===== config.mk =====
export PLATFORM = asap7
export DESIGN_NAME = fp_minmax_unit
export DESIGN_NICKNAME = d
export VERILOG_FILES = /design/src/rtl/fp_minmax_unit_pkg.sv /design/src/rtl/fp_minmax_lane.sv /design/src/rtl/fp_minmax_unit.sv
export SDC_FILE = /design/constraint.sdc
export NUM_CORES = 1
export LEC_CHECK = 0
export BUFFER_PORTS_ARGS = -buffer_cell BUFx2_ASAP7_75t_R
export CAP_MARGIN = 20
export CORE_MARGIN = 1.2
export CORE_UTILIZATION = 40
export CORNER = BC
export CTS_CLUSTER_DIAMETER = 30
export CTS_CLUSTER_SIZE = 40
export DETAILED_ROUTE_END_ITERATION = 16
export PLACE_DENSITY = 0.75
export SLEW_MARGIN = 20
export SYNTH_ARGS = -nofsm -noshare
export SYNTH_HDL_FRONTEND = slang
export SYNTH_SLANG_ARGS = --single-unit

===== constraint.sdc =====
# times in ps, capacitances in fF
create_clock -name clock -period 320 [get_ports clock]
set_input_delay 64 -clock clock [delete_from_list [all_inputs] [get_ports clock]]
set_output_delay 64 -clock clock [all_outputs]
set_load 0.5 [all_outputs]

===== src/rtl/fp_minmax_unit_pkg.sv =====
// Shared FP32 definitions for the min/max datapath: field widths, canonical NaN,
// op encoding and the classification / ordering helpers used by every lane.
package fp_minmax_unit_pkg;

    localparam int FP_W  = 32;
    localparam int EXP_W = 8;
    localparam int MAN_W = 23;

    localparam logic [FP_W-1:0] CANONICAL_NAN = 32'h7FC0_0000;

    typedef enum logic {
        OP_MIN = 1'b0,
        OP_MAX = 1'b1
    } op_e;

    function automatic logic is_nan(input logic [FP_W-1:0] x);
        return (&x[FP_W-2 -: EXP_W]) && (|x[MAN_W-1:0]);
    endfunction

    // Signalling NaN: quiet bit (mantissa MSB) clear.
    function automatic logic is_snan(input logic [FP_W-1:0] x);
        return is_nan(x) && !x[MAN_W-1];
    endfunction

    function automatic logic is_zero(input logic [FP_W-1:0] x);
        return x[FP_W-2:0] == '0;
    endfunction

    // Strict a < b on non-NaN sign-magnitude values; -0 < +0 falls out of the sign test.
    function automatic logic fp_lt(input logic [FP_W-1:0] a, input logic [FP_W-1:0] b);
        if (a[FP_W-1] != b[FP_W-1]) begin
            return a[FP_W-1];
        end else if (!a[FP_W-1]) begin
            return a[FP_W-2:0] < b[FP_W-2:0];
        end else begin
            return a[FP_W-2:0] > b[FP_W-2:0];
        end
    endfunction

endpackage


===== src/rtl/fp_minmax_lane.sv =====
// Single-lane combinational fmin/fmax with NaN propagation, signed-zero ordering
// and invalid flag for signalling NaN inputs.
module fp_minmax_lane
    import fp_minmax_unit_pkg::*;
(
    input  logic            en_i,
    input  op_e             op_i,
    input  logic [FP_W-1:0] a_i,
    input  logic [FP_W-1:0] b_i,
    output logic [FP_W-1:0] q_o,
    output logic            nv_o
);

    logic a_nan;
    logic b_nan;
    logic a_lt_b;
    logic b_lt_a;

    assign a_nan  = is_nan(a_i);
    assign b_nan  = is_nan(b_i);
    assign a_lt_b = fp_lt(a_i, b_i);
    assign b_lt_a = fp_lt(b_i, a_i);

    // Ties keep operand a, so only a strict win selects b.
    always_comb begin
        q_o  = '0;
        nv_o = 1'b0;
        if (en_i) begin
            nv_o = is_snan(a_i) || is_snan(b_i);
            if (a_nan && b_nan) begin
                q_o = CANONICAL_NAN;
            end else if (a_nan) begin
                q_o = b_i;
            end else if (b_nan) begin
                q_o = a_i;
            end else if (op_i == OP_MIN) begin
                q_o = b_lt_a ? b_i : a_i;
            end else begin
                q_o = a_lt_b ? b_i : a_i;
            end
        end
    end

endmodule


===== src/rtl/fp_minmax_unit.sv =====
// Multi-lane FP32 min/max: combinational lane compare feeding a LATENCY-deep
// elastic pipeline that carries per-lane results, invalid flags and a tag.
module fp_minmax_unit
    import fp_minmax_unit_pkg::*;
#(
    parameter int LANES   = 4,
    parameter int LATENCY = 2,
    parameter int TAG_W   = 8
) (
    input  logic                  clock,
    input  logic                  reset,
    input  logic                  in_valid,
    output logic                  in_ready,
    input  logic                  in_op,
    input  logic [LANES-1:0]      in_mask,
    input  logic [LANES*FP_W-1:0] in_a,
    input  logic [LANES*FP_W-1:0] in_b,
    input  logic [TAG_W-1:0]      in_tag,
    output logic                  out_valid,
    input  logic                  out_ready,
    output logic [LANES*FP_W-1:0] out_q,
    output logic [LANES-1:0]      out_nv,
    output logic [TAG_W-1:0]      out_tag
);

    localparam int DW = LANES * FP_W;

    // Handshake: a transfer happens on a rising edge where valid && ready; valid never
    // waits on ready, and offered data is held while valid && !ready.

    logic [DW-1:0]    cmp_q;
    logic [LANES-1:0] cmp_nv;

    for (genvar i = 0; i < LANES; i++) begin : g_lane
        fp_minmax_lane u_lane (
            .en_i (in_mask[i]),
            .op_i (op_e'(in_op)),
            .a_i  (in_a[i*FP_W +: FP_W]),
            .b_i  (in_b[i*FP_W +: FP_W]),
            .q_o  (cmp_q[i*FP_W +: FP_W]),
            .nv_o (cmp_nv[i])
        );
    end

    logic [LATENCY-1:0] stage_vld;
    logic [LATENCY-1:0] stage_load;
    logic [DW-1:0]      stage_q   [LATENCY];
    logic [LANES-1:0]   stage_nv  [LATENCY];
    logic [TAG_W-1:0]   stage_tag [LATENCY];
    logic               load_carry;

    // A stage loads when empty or when its successor drains this cycle.
    always_comb begin
        stage_load = '0;
        load_carry = out_ready;
        for (int k = LATENCY - 1; k >= 0; k--) begin
            stage_load[k] = !stage_vld[k] || load_carry;
            load_carry    = stage_load[k];
        end
    end

    assign in_ready = stage_load[0];

    for (genvar k = 0; k < LATENCY; k++) begin : g_stage
        logic             vld_d;
        logic [DW-1:0]    q_d;
        logic [LANES-1:0] nv_d;
        logic [TAG_W-1:0] tag_d;
        logic             vld_q;
        logic [DW-1:0]    q_q;
        logic [LANES-1:0] nv_q;
        logic [TAG_W-1:0] tag_q;

        if (k == 0) begin : g_head
            assign vld_d = in_valid;
            assign q_d   = cmp_q;
            assign nv_d  = cmp_nv;
            assign tag_d = in_tag;
        end else begin : g_body
            assign vld_d = stage_vld[k-1];
            assign q_d   = stage_q[k-1];
            assign nv_d  = stage_nv[k-1];
            assign tag_d = stage_tag[k-1];
        end

        always_ff @(posedge clock or negedge reset) begin
            if (!reset) begin
                vld_q <= 1'b0;
                q_q   <= '0;
                nv_q  <= '0;
                tag_q <= '0;
            end else if (stage_load[k]) begin
                vld_q <= vld_d;
                q_q   <= q_d;
                nv_q  <= nv_d;
                tag_q <= tag_d;
            end
        end

        assign stage_vld[k] = vld_q;
        assign stage_q[k]   = q_q;
        assign stage_nv[k]  = nv_q;
        assign stage_tag[k] = tag_q;
    end

    assign out_valid = stage_vld[LATENCY-1];
    assign out_q     = stage_q[LATENCY-1];
    assign out_nv    = stage_nv[LATENCY-1];
    assign out_tag   = stage_tag[LATENCY-1];

endmodule


# Word level (Yosys, flattened, before mapping)
# Index checks and enable logic that the tools add are counted.
[totals]
in_bits = 273
regBits = 282
word_cells = 132
out_inout_bits = 142
[op_classes]
muxes = 48
eq_ne = 8
magnitude_cmp = 16
reduce_logical = 52
[ops]
columns = ["op", "count"]
rows = [
  ["32-bit 2-to-1 mux", 28],
  ["31-bit > comparator", 8],
  ["31-bit < comparator", 8],
  ["23-bit OR reduction", 8],
  ["8-bit AND reduction", 8],
  ["1-bit logical AND", 20],
  ["1-bit 2-to-1 mux", 20],
  ["1-bit logical NOT", 10],
  ["1-bit inequality test", 8],
  ["1-bit logical OR", 6],
]

# Logic depth before layout (Yosys ltp)
# Gate-level depths: netlist of run 1.
[depth]
ltp_word = 9
mapped_depth = 13
mapped_depth_nobuf = 10

# By module
# From an unflattened synthesis of run 1, not the netlist that was laid out.
[unflattened]
cells_unflattened = 2831
hier_area_um2 = 380.946
[by_module_without_submodules]
columns = ["module", "instances", "area_per_inst_um2", "cells_per_inst"]
rows = [
  ["fp_minmax_unit", 1, 191.465, 1239],
  ["fp_minmax_lane", 4, 47.370, 398],
]

# Least setup slack after synthesis of run 1
# OpenSTA, ideal clock, no wires.
[synth_timing]
kind = "input port to flip-flop"
startpoint = "input in_b[118]"
endpoint = "register g_stage[0].q_q[118]"
arrival_ps = 318.9
path_stages = 13
required_ps = 305.3
setup_slack_ps = -13.7
setup_time_ps = 14.7
path_cell_list = "BUFx3 -> XNOR2x2 -> AND4x1 -> AND5x1 -> AND3x1 -> OA211x2 -> NOR2x1 -> AO221x1 -> BUFx3 -> AOI21x1 -> BUFx2 -> OA22x2 -> AO31x2"
[synth_between]
elab_chain_cells = 9
[synth_lines]
columns = ["item", "line_no", "rtl"]
rows = [
  ["from (decl)", "fp_minmax_unit.sv:17", "input logic [LANES*FP_W-1:0] in_b,"],
  ["31-bit < comparator / 31-bit > comparator (equally long branches)", "fp_minmax_unit_pkg.sv:34, fp_minmax_unit_pkg.sv:36", ""],
  ["1-bit 2-to-1 mux", "fp_minmax_unit_pkg.sv:33", "end else if (!a[FP_W-1]) begin"],
  ["1-bit 2-to-1 mux", "fp_minmax_unit_pkg.sv:31", "if (a[FP_W-1] != b[FP_W-1]) begin"],
  ["32-bit 2-to-1 mux, on equally long branches", "fp_minmax_lane.sv:37, fp_minmax_lane.sv:39", ""],
  ["32-bit 2-to-1 mux", "fp_minmax_lane.sv:36", "end else if (op_i == OP_MIN) begin"],
  ["32-bit 2-to-1 mux", "fp_minmax_lane.sv:34", "end else if (b_nan) begin"],
  ["32-bit 2-to-1 mux", "fp_minmax_lane.sv:32", "end else if (a_nan) begin"],
  ["32-bit 2-to-1 mux *", "fp_minmax_lane.sv:30", "if (a_nan && b_nan) begin"],
  ["32-bit 2-to-1 mux *", "fp_minmax_lane.sv:28", "if (en_i) begin"],
  ["to (signal assigned)", "fp_minmax_unit.sv:94", "q_q <= q_d;"],
  ["to (decl)", "fp_minmax_unit.sv:70", "logic [DW-1:0] q_q;"],
]
# Every way passes the cells marked *; elsewhere a longest branch is shown, timed or not.
# A chain may end at the register's enable or synchronous reset.

# Final worst setup path of run 1
[layout_timing]
startpoint = "input in_b[21]"
endpoint = "register g_stage[0].q_q[12]"
# The elaborated chain is that of the path after synthesis.

==> impl_metrics.yaml, run 1 <==
timing:
  setup_tns_ps: 0
  period_share_pct: 90.9
  tightest_slew_ps: 208
  max_freq_mhz: 3440
  slew_violations: 0
  skew_ps: 8.86
  setup_ws_ps: 29.0
  slew_headroom_pct: 35.0
  finalSetupViolCount: 0
  hold_violations: 0
  fin_crit_ps: 291
  rsz0062_at_grt: "false"
grt:
  grt_pass1_wl_mm: 14.5
  overflow: 0
  grt_max_degree: 93
  grt_pass1_vias: 26300
  grt_usage_pct: 11.4
floorplan:
  core_region_area_sq_um: 825
  rows: 106
  die_area_sq_um: 979
  io_pins: 415
  initial_core_util_pct: 40.5
  die_height_um: 31.3
  die_x_um: 31.3
setup_path:
  end_kind: "flip-flop"
  cp_common_cell: "OA211x2"
  worst-path-buf-inv: 2
  required_ps: 369
  cp-start-kind: "input pin"
  worstPathArrival_ps: 340
  cp_slowest_cell: "OA211x2"
  worstPathCellList: "BUFx2, XNOR2x2, OA211x2, OA211x2, AND3x4, OA211x2, OA31x2, OAI22x1, BUFx3, OR4x1, AND4x1, AO221x1"
  path_class: "in2reg"
  reg2reg_depth: 8
  slowest_delay_ps: 34
  rr_startpoint: "out_valid$_DFFE_PN0P_"
  r2r_end: "g_stage[0].q_q[34]$_DFFE_PN0P_"
  timing.critical_path.fanout_max: 9
  rrSetupSlack_ps: 52
  crit_family: "compound AO/OA/AOI/OAI gates"
clocking:
  cts_resized: 0
  insertion_delay_ps: 66
  clk_path_buf_depth: 3
  cts-root-buf: "BUFx8"
  clk_pin_slew_ps: 31
  cts_tree: "done"
  h-tree-depth: 1
  cts-buffers-inserted: 11
  cts_num_sinks: 282
route:
  viasPerCell: 8.01
  via_count: 30300
  ant_nets: 0
  drt_first_iter_violations: 1096
  first_pass_iters: 4
  wire_per_inst_um: 2.58
  drcViolationCount: 0
  drt-total-wl_mm: 9.75
finish:
  stdcell_count: 3785
  drive_gt1_share_pct: 40.3
  fillers: 4285
  syn2layout_area_growth_pct: 22.0
  multiInputGateArea_sq_um: 194
  final-seq-area_sq_um: 107
  n_antenna_cell: 0
  post-route-util_pct: 49.3
  finish.net_count: 3793
yosys:
  synth-simple-area-share_pct: 28.8
  synth_top_area_share_pct: 32.0
  synth_area_leader_cell: "DFFASRHQNx1"
  netlist-cell-type-count: 45
  synth_comb_area_leader: "simple AND/OR/NAND/NOR gates"
  yosysSeqAreaShare_pct: 32.0
  ys.warnings.count: 1
  synth_compound_area_share_pct: 25.0
  synth_xor_area_share_pct: 3.64
  syn_avg_cell_area_sq_um: 0.125
  netlist_top_cells_area: "DFFASRHQNx1, OR4x1, OA21x2"
  ys_ff_latch: 282
  synthAdderAreaFrac_pct: 0.550
  postSynthCellCount: 2663
  syn_area_sq_um: 334
job:
  drv_cap: 0
placed_design:
  numPortBuffers: 414
  preCtsSetupSlack_ps: -30.7
  placedCellCount: 3772
  gp_congestion: 0.598
  dpl.hpwl_mm: 7.34
power_and_ir_drop:
  irDropWorstVdd_mv: 5.62
  p_per_area_nw_per_um2: 9590
  power.total_uw: 3900
  cellLeakagePower_uw: 0.225
run_status:
  outcome: "finished clean"
min_path:
  hold_path.class: "in2async"
how the worst max path moves through the flow:
stage	startpoint	endpoint	slack (ps)	depth (start not counted)
5_1_grt	out_valid$_DFFE_PN0P_	in_ready	31	4
3_3_place_gp	in_b[21]	g_stage[0].q_q[21]$_DFFE_PN0P_	-27	12
2_1_floorplan	in_b[118]	g_stage[0].q_q[119]$_DFFE_PN0P_	-13	13
4_1_cts	out_valid$_DFFE_PN0P_	in_ready	38	4
3_5_place_dp	in_b[21]	g_stage[0].q_q[12]$_DFFE_PN0P_	-31	12
6_report	in_b[21]	g_stage[0].q_q[12]$_DFFE_PN0P_	29	12
cell usage after synthesis, drive strengths merged:
cell / n
AO211: 4
AO32: 51
AO31: 24
TIEHI: 1
OR4: 311
DFFASRHQN: 282
NOR2: 96
OR3: 120
AND5: 12
OA22: 13
AO21: 94
NAND3: 2
AO222: 15
XOR2: 19
OR2: 43
OA31: 11
AND3: 65
AOI211: 5
MAJ: 14
OA211: 35
XNOR2: 56
AND2: 89
OA222: 5
OAI22: 11
OA21: 283
AOI22: 10
NOR3: 8
INV: 359
AOI21: 7
AO221: 76
BUF: 227
AO22: 35
NAND2: 169
AOI221: 3
AND4: 88
OAI21: 9
OR5: 11
stage by stage:
stage | hold WS, ps | instance area [sq um]
after global routing | 3.11 | 407
final | 2.98 | 407
after global placement | 41.3 | 403
after detailed placement | 42.0 | 403
after CTS | 5.22 | 407
after floorplan | 37.5 | 349
kinds of logic (layout without fill, tap and decap cells):
| kind of cell | count (synthesis) | count (layout) |
|---|---|---|
| and+or+nand+nor | 1014 | 1014 |
| other | 1 | 282 |
| buffers and inverters | 586 | 1161 |
| adders and majority gates | 14 | 14 |
| DFF | 282 | 282 |
| xor gates and xnor gates | 75 | 75 |
| AOI/OAI and AO/OA | 691 | 691 |
flip-flops by register name (all words and copies together) (netlist names):
name	count
out_valid	1
g_stage.tag_q	8
g_stage.nv_q	4
out_tag	8
g_stage.vld_q	1
g_stage.q_q	128
out_nv	4
out_q	128
report_power, final:
part,internal (uW),leakage (uW),switching (uW)
logic,914,0.190,824
registers,1310,0.0322,119
clock network,284,0.00340,456
total,2500,0.225,1400
final cells by class:
type	count	area share [%]
multi-input cells	1794	47.7
clock inverters	1	0.136
repair buffers	790	16.4
inverters	359	3.87
well taps	266	1.90
tie cells	282	3.03
clock buffers	11	0.759
flip-flops and latches	282	26.3
worst register-to-register path, stage by stage (launching register included):
cell,delay (ps)
DFFASRHQNx1,54
OR2x4,36
NOR2x2,14
INVx3,21
BUFx3,37
AND3x1,26
BUFx3,25
OA21x2,21
AO221x1,18
layout by cell type, fill, tap and decap left out, types with 18 or more instances in the layout:
master,Yosys,routed
BUFx6f,5,60
OA21x2,283,283
NAND2x1,169,169
DFFASRHQNx1,282,282
AND3x1,63,62
AO21x1,94,94
AO32x1,51,51
OA211x2,35,35
NOR2x1,96,94
AO31x2,24,24
OR4x1,311,311
AO221x1,76,75
AO22x1,35,35
BUFx3,26,317
AND4x1,88,88
BUFx2,191,413
OR3x1,118,118
OR2x2,43,42
INVx1,359,357
XNOR2x2,49,49
TIEHIx1,1,282
XOR2x2,18,18
AND2x2,89,89
metal layers:
layer | share of wire (%) | vias to the layer above | wire, um | GRT usage, %
M5 | 4.0 | 6 | 386 | 2.36
M6 | 0.041 | 0 | 4 | 0
M3 | 48 | 2734 | 4680 | 23.2
M7 | 0 | - | 0 | 0
M4 | 14 | 350 | 1370 | 2.79
M1 | - | 11100 | - | -
M2 | 34 | 16200 | 3320 | 27.2
timing repair:
action / CTS / global route
endpoints found under the hold margin: 8 / 0
hold buffers: 1 / 0
setup buffers: 0 / 0
setup endpoints to repair: 0 / 0
No activity file was read; power rests on OpenSTA's default activity.
==> run 2, diff against run 1 <==
- CORE_MARGIN: 1.2 -> 1
- GPL_TIMING_DRIVEN: not set -> 0
==> run 2 against run 1 <==
The flow now finishes with violations (negative hold slack). Cell count shrank 4.4%. Routed wire length increased by 7.2%. Final area down 4.2%. Die area down 2.5%. Non-clock buffer count shrank 167. Clock power shrank 0.9%.
==> impl_metrics.yaml, run 2 (synthesized netlist as in run 1, its figures left out) <==
setup_path:
  reg2reg_depth: 8
  rr_startpoint: "out_valid$_DFFE_PN0P_"
  end_kind: "flip-flop"
  cp-start-kind: "input pin"
  crit_family: "compound AO/OA/AOI/OAI gates"
  rrSetupSlack_ps: 62
  timing.critical_path.fanout_max: 10
  worst-path-buf-inv: 2
  required_ps: 366
  path_class: "in2reg"
  worstPathArrival_ps: 350
  cp_slowest_cell: "OA211x2"
  cp_common_cell: "OA211x2"
  worstPathCellList: "BUFx2, XNOR2x2, OA211x2, OA211x2, AND3x4, OA211x2, OA31x2, OAI22x1, BUFx3, OR4x1, AND4x1, AO221x1"
  r2r_end: "g_stage[0].q_q[4]$_DFFE_PN0P_"
  slowest_delay_ps: 34
finish:
  n_antenna_cell: 0
  multiInputGateArea_sq_um: 194
  drive_gt1_share_pct: 37.2
  final-seq-area_sq_um: 107
  syn2layout_area_growth_pct: 16.9
  finish.net_count: 3626
  final_common_cell: "BUFx2"
  mostFrequentLayoutCells: "BUFx2, INVx1, OR4x1"
  fillers: 4386
route:
  wl_m4_mm: 1.39
  route.m3.wl_mm: 4.80
  drt-total-wl_mm: 10.4
  first_pass_iters: 5
  drcViolationCount: 0
  ant_nets: 0
  via_count: 30200
  wire_per_inst_um: 2.89
  wl_m2_mm: 3.79
  viasPerCell: 8.35
  drt_first_iter_violations: 1045
run_status:
  violations: "negative hold slack"
  outcome: "finished with violations"
timing:
  max_freq_mhz: 3280
  rsz0062_at_grt: "false"
  tightest_slew_ps: 183
  slew_violations: 0
  period_share_pct: 95.2
  setup_ws_ps: 15.5
  fin_crit_ps: 305
  hold_violations: 1
  finalSetupViolCount: 0
  whs_ps: -2.98
  slew_headroom_pct: 42.8
  skew_ps: 13.3
floorplan:
  core_region_area_sq_um: 825
  rows: 106
  initial_core_util_pct: 40.5
  die_area_sq_um: 954
  die_height_um: 30.9
  die_x_um: 30.9
  io_pins: 415
placed_design:
  preCtsSetupSlack_ps: -93.7
  gp_congestion: 0.627
  numPortBuffers: 393
  dpl.hpwl_mm: 8.04
clocking:
  clk_path_buf_depth: 3
  cts-buffers-inserted: 11
  clk_pin_slew_ps: 51
  cts_num_sinks: 282
  insertion_delay_ps: 74
  h-tree-depth: 1
  cts_tree: "done"
  cts-root-buf: "BUFx8"
min_path:
  hold_end: "g_stage[0].tag_q[2]$_DFFE_PN0P_"
  min_path_cells: 2
  hold_path.class: "in2reg"
  min_from: "in_tag[2]"
grt:
  grt_max_degree: 97
  grt_pass1_vias: 26100
  grt_pass1_wl_mm: 15.4
  grt_usage_pct: 12.7
  overflow: 0
job:
  drv_cap: 0
power_and_ir_drop:
  irDropWorstVdd_mv: 5.21
  cellLeakagePower_uw: 0.210
  p_per_area_nw_per_um2: 9790
  power.total_uw: 3820
## run 2: cell count changes in the layout (fill, tap and decap cells not counted), moves of 3 or more
cell / delta
BUFx4f: +3
BUFx12f: +7
BUFx16f: +3
BUFx2: +147
BUFx3: -288
BUFx6f: -40
## run 2: power breakdown
group          internal [uW]  switching, uW  leakage, uW
clock network            284            449      0.00340
registers               1310            117       0.0322
logic                    839            824        0.175
## run 2: what timing repair did
item	4_1_cts	5_1_grt
setup buffers	2	0
endpoints found under the setup margin	141	1
resized for setup	11	0
hold buffers	1	0
endpoints found under the hold margin	6	0
pin swaps	2	0
## run 2: worst max-delay path by stage
stage | startpoint | to | depth (start not counted)
5_1_grt | out_valid$_DFFE_PN0P_ | in_ready | 5
3_3_place_gp | reset | out_q[102]$_DFFE_PN0P_ | 1
4_1_cts | out_valid$_DFFE_PN0P_ | in_ready | 6
3_5_place_dp | out_ready | in_ready | 9
6_report | in_b[21] | g_stage[0].q_q[4]$_DFFE_PN0P_ | 12
2_1_floorplan | in_b[118] | g_stage[0].q_q[119]$_DFFE_PN0P_ | 13
## run 2: worst register-to-register path, stage by stage (launching register included)
cell and delay [ps]:
DFFASRHQNx1 50, OR2x6 27, NOR2x2 14, INVx3 14, BUFx6f 25, AND3x1 45, BUFx2 28, OA21x2 21
AO221x1 19
## run 2: cell type report
cell class / count / share of cell area (%)
clock buffers: 11 / 0.792
plain buffers: 224 / 5.03
multi-input cells: 1794 / 49.8
tie cells: 282 / 3.16
flip-flops and latches: 282 / 27.4
well taps: 266 / 1.99
repair buffers: 399 / 7.68
clock inverters: 1 / 0.142
inverters: 359 / 4.03
## run 2: metal layers
layer / global-route usage, % / vias to the layer above
M3: 24.3 / 2820
M1: - / 10700
M5: 3.37 / 4
M6: 0 / 2
M2: 30.5 / 16300
M7: 0 / -
M4: 3.96 / 377
## run 2: stage by stage
| step | cells | setup TNS [ps] | utilization [%] | cell area [sq um] |
|---|---|---|---|---|
| 5_1_grt | 3618 | 0 | 47.3 | 390 |
| 4_1_cts | 3619 | 0 | 47.3 | 390 |
| 3_5_place_dp | 3606 | -6562 | 46.8 | 386 |
| 2_1_floorplan | 2944 | -749 | - | 349 |
| 3_3_place_gp | 3603 | -38992 | 46.7 | 385 |
| 6_report | 3618 | 0 | 47.3 | 390 |
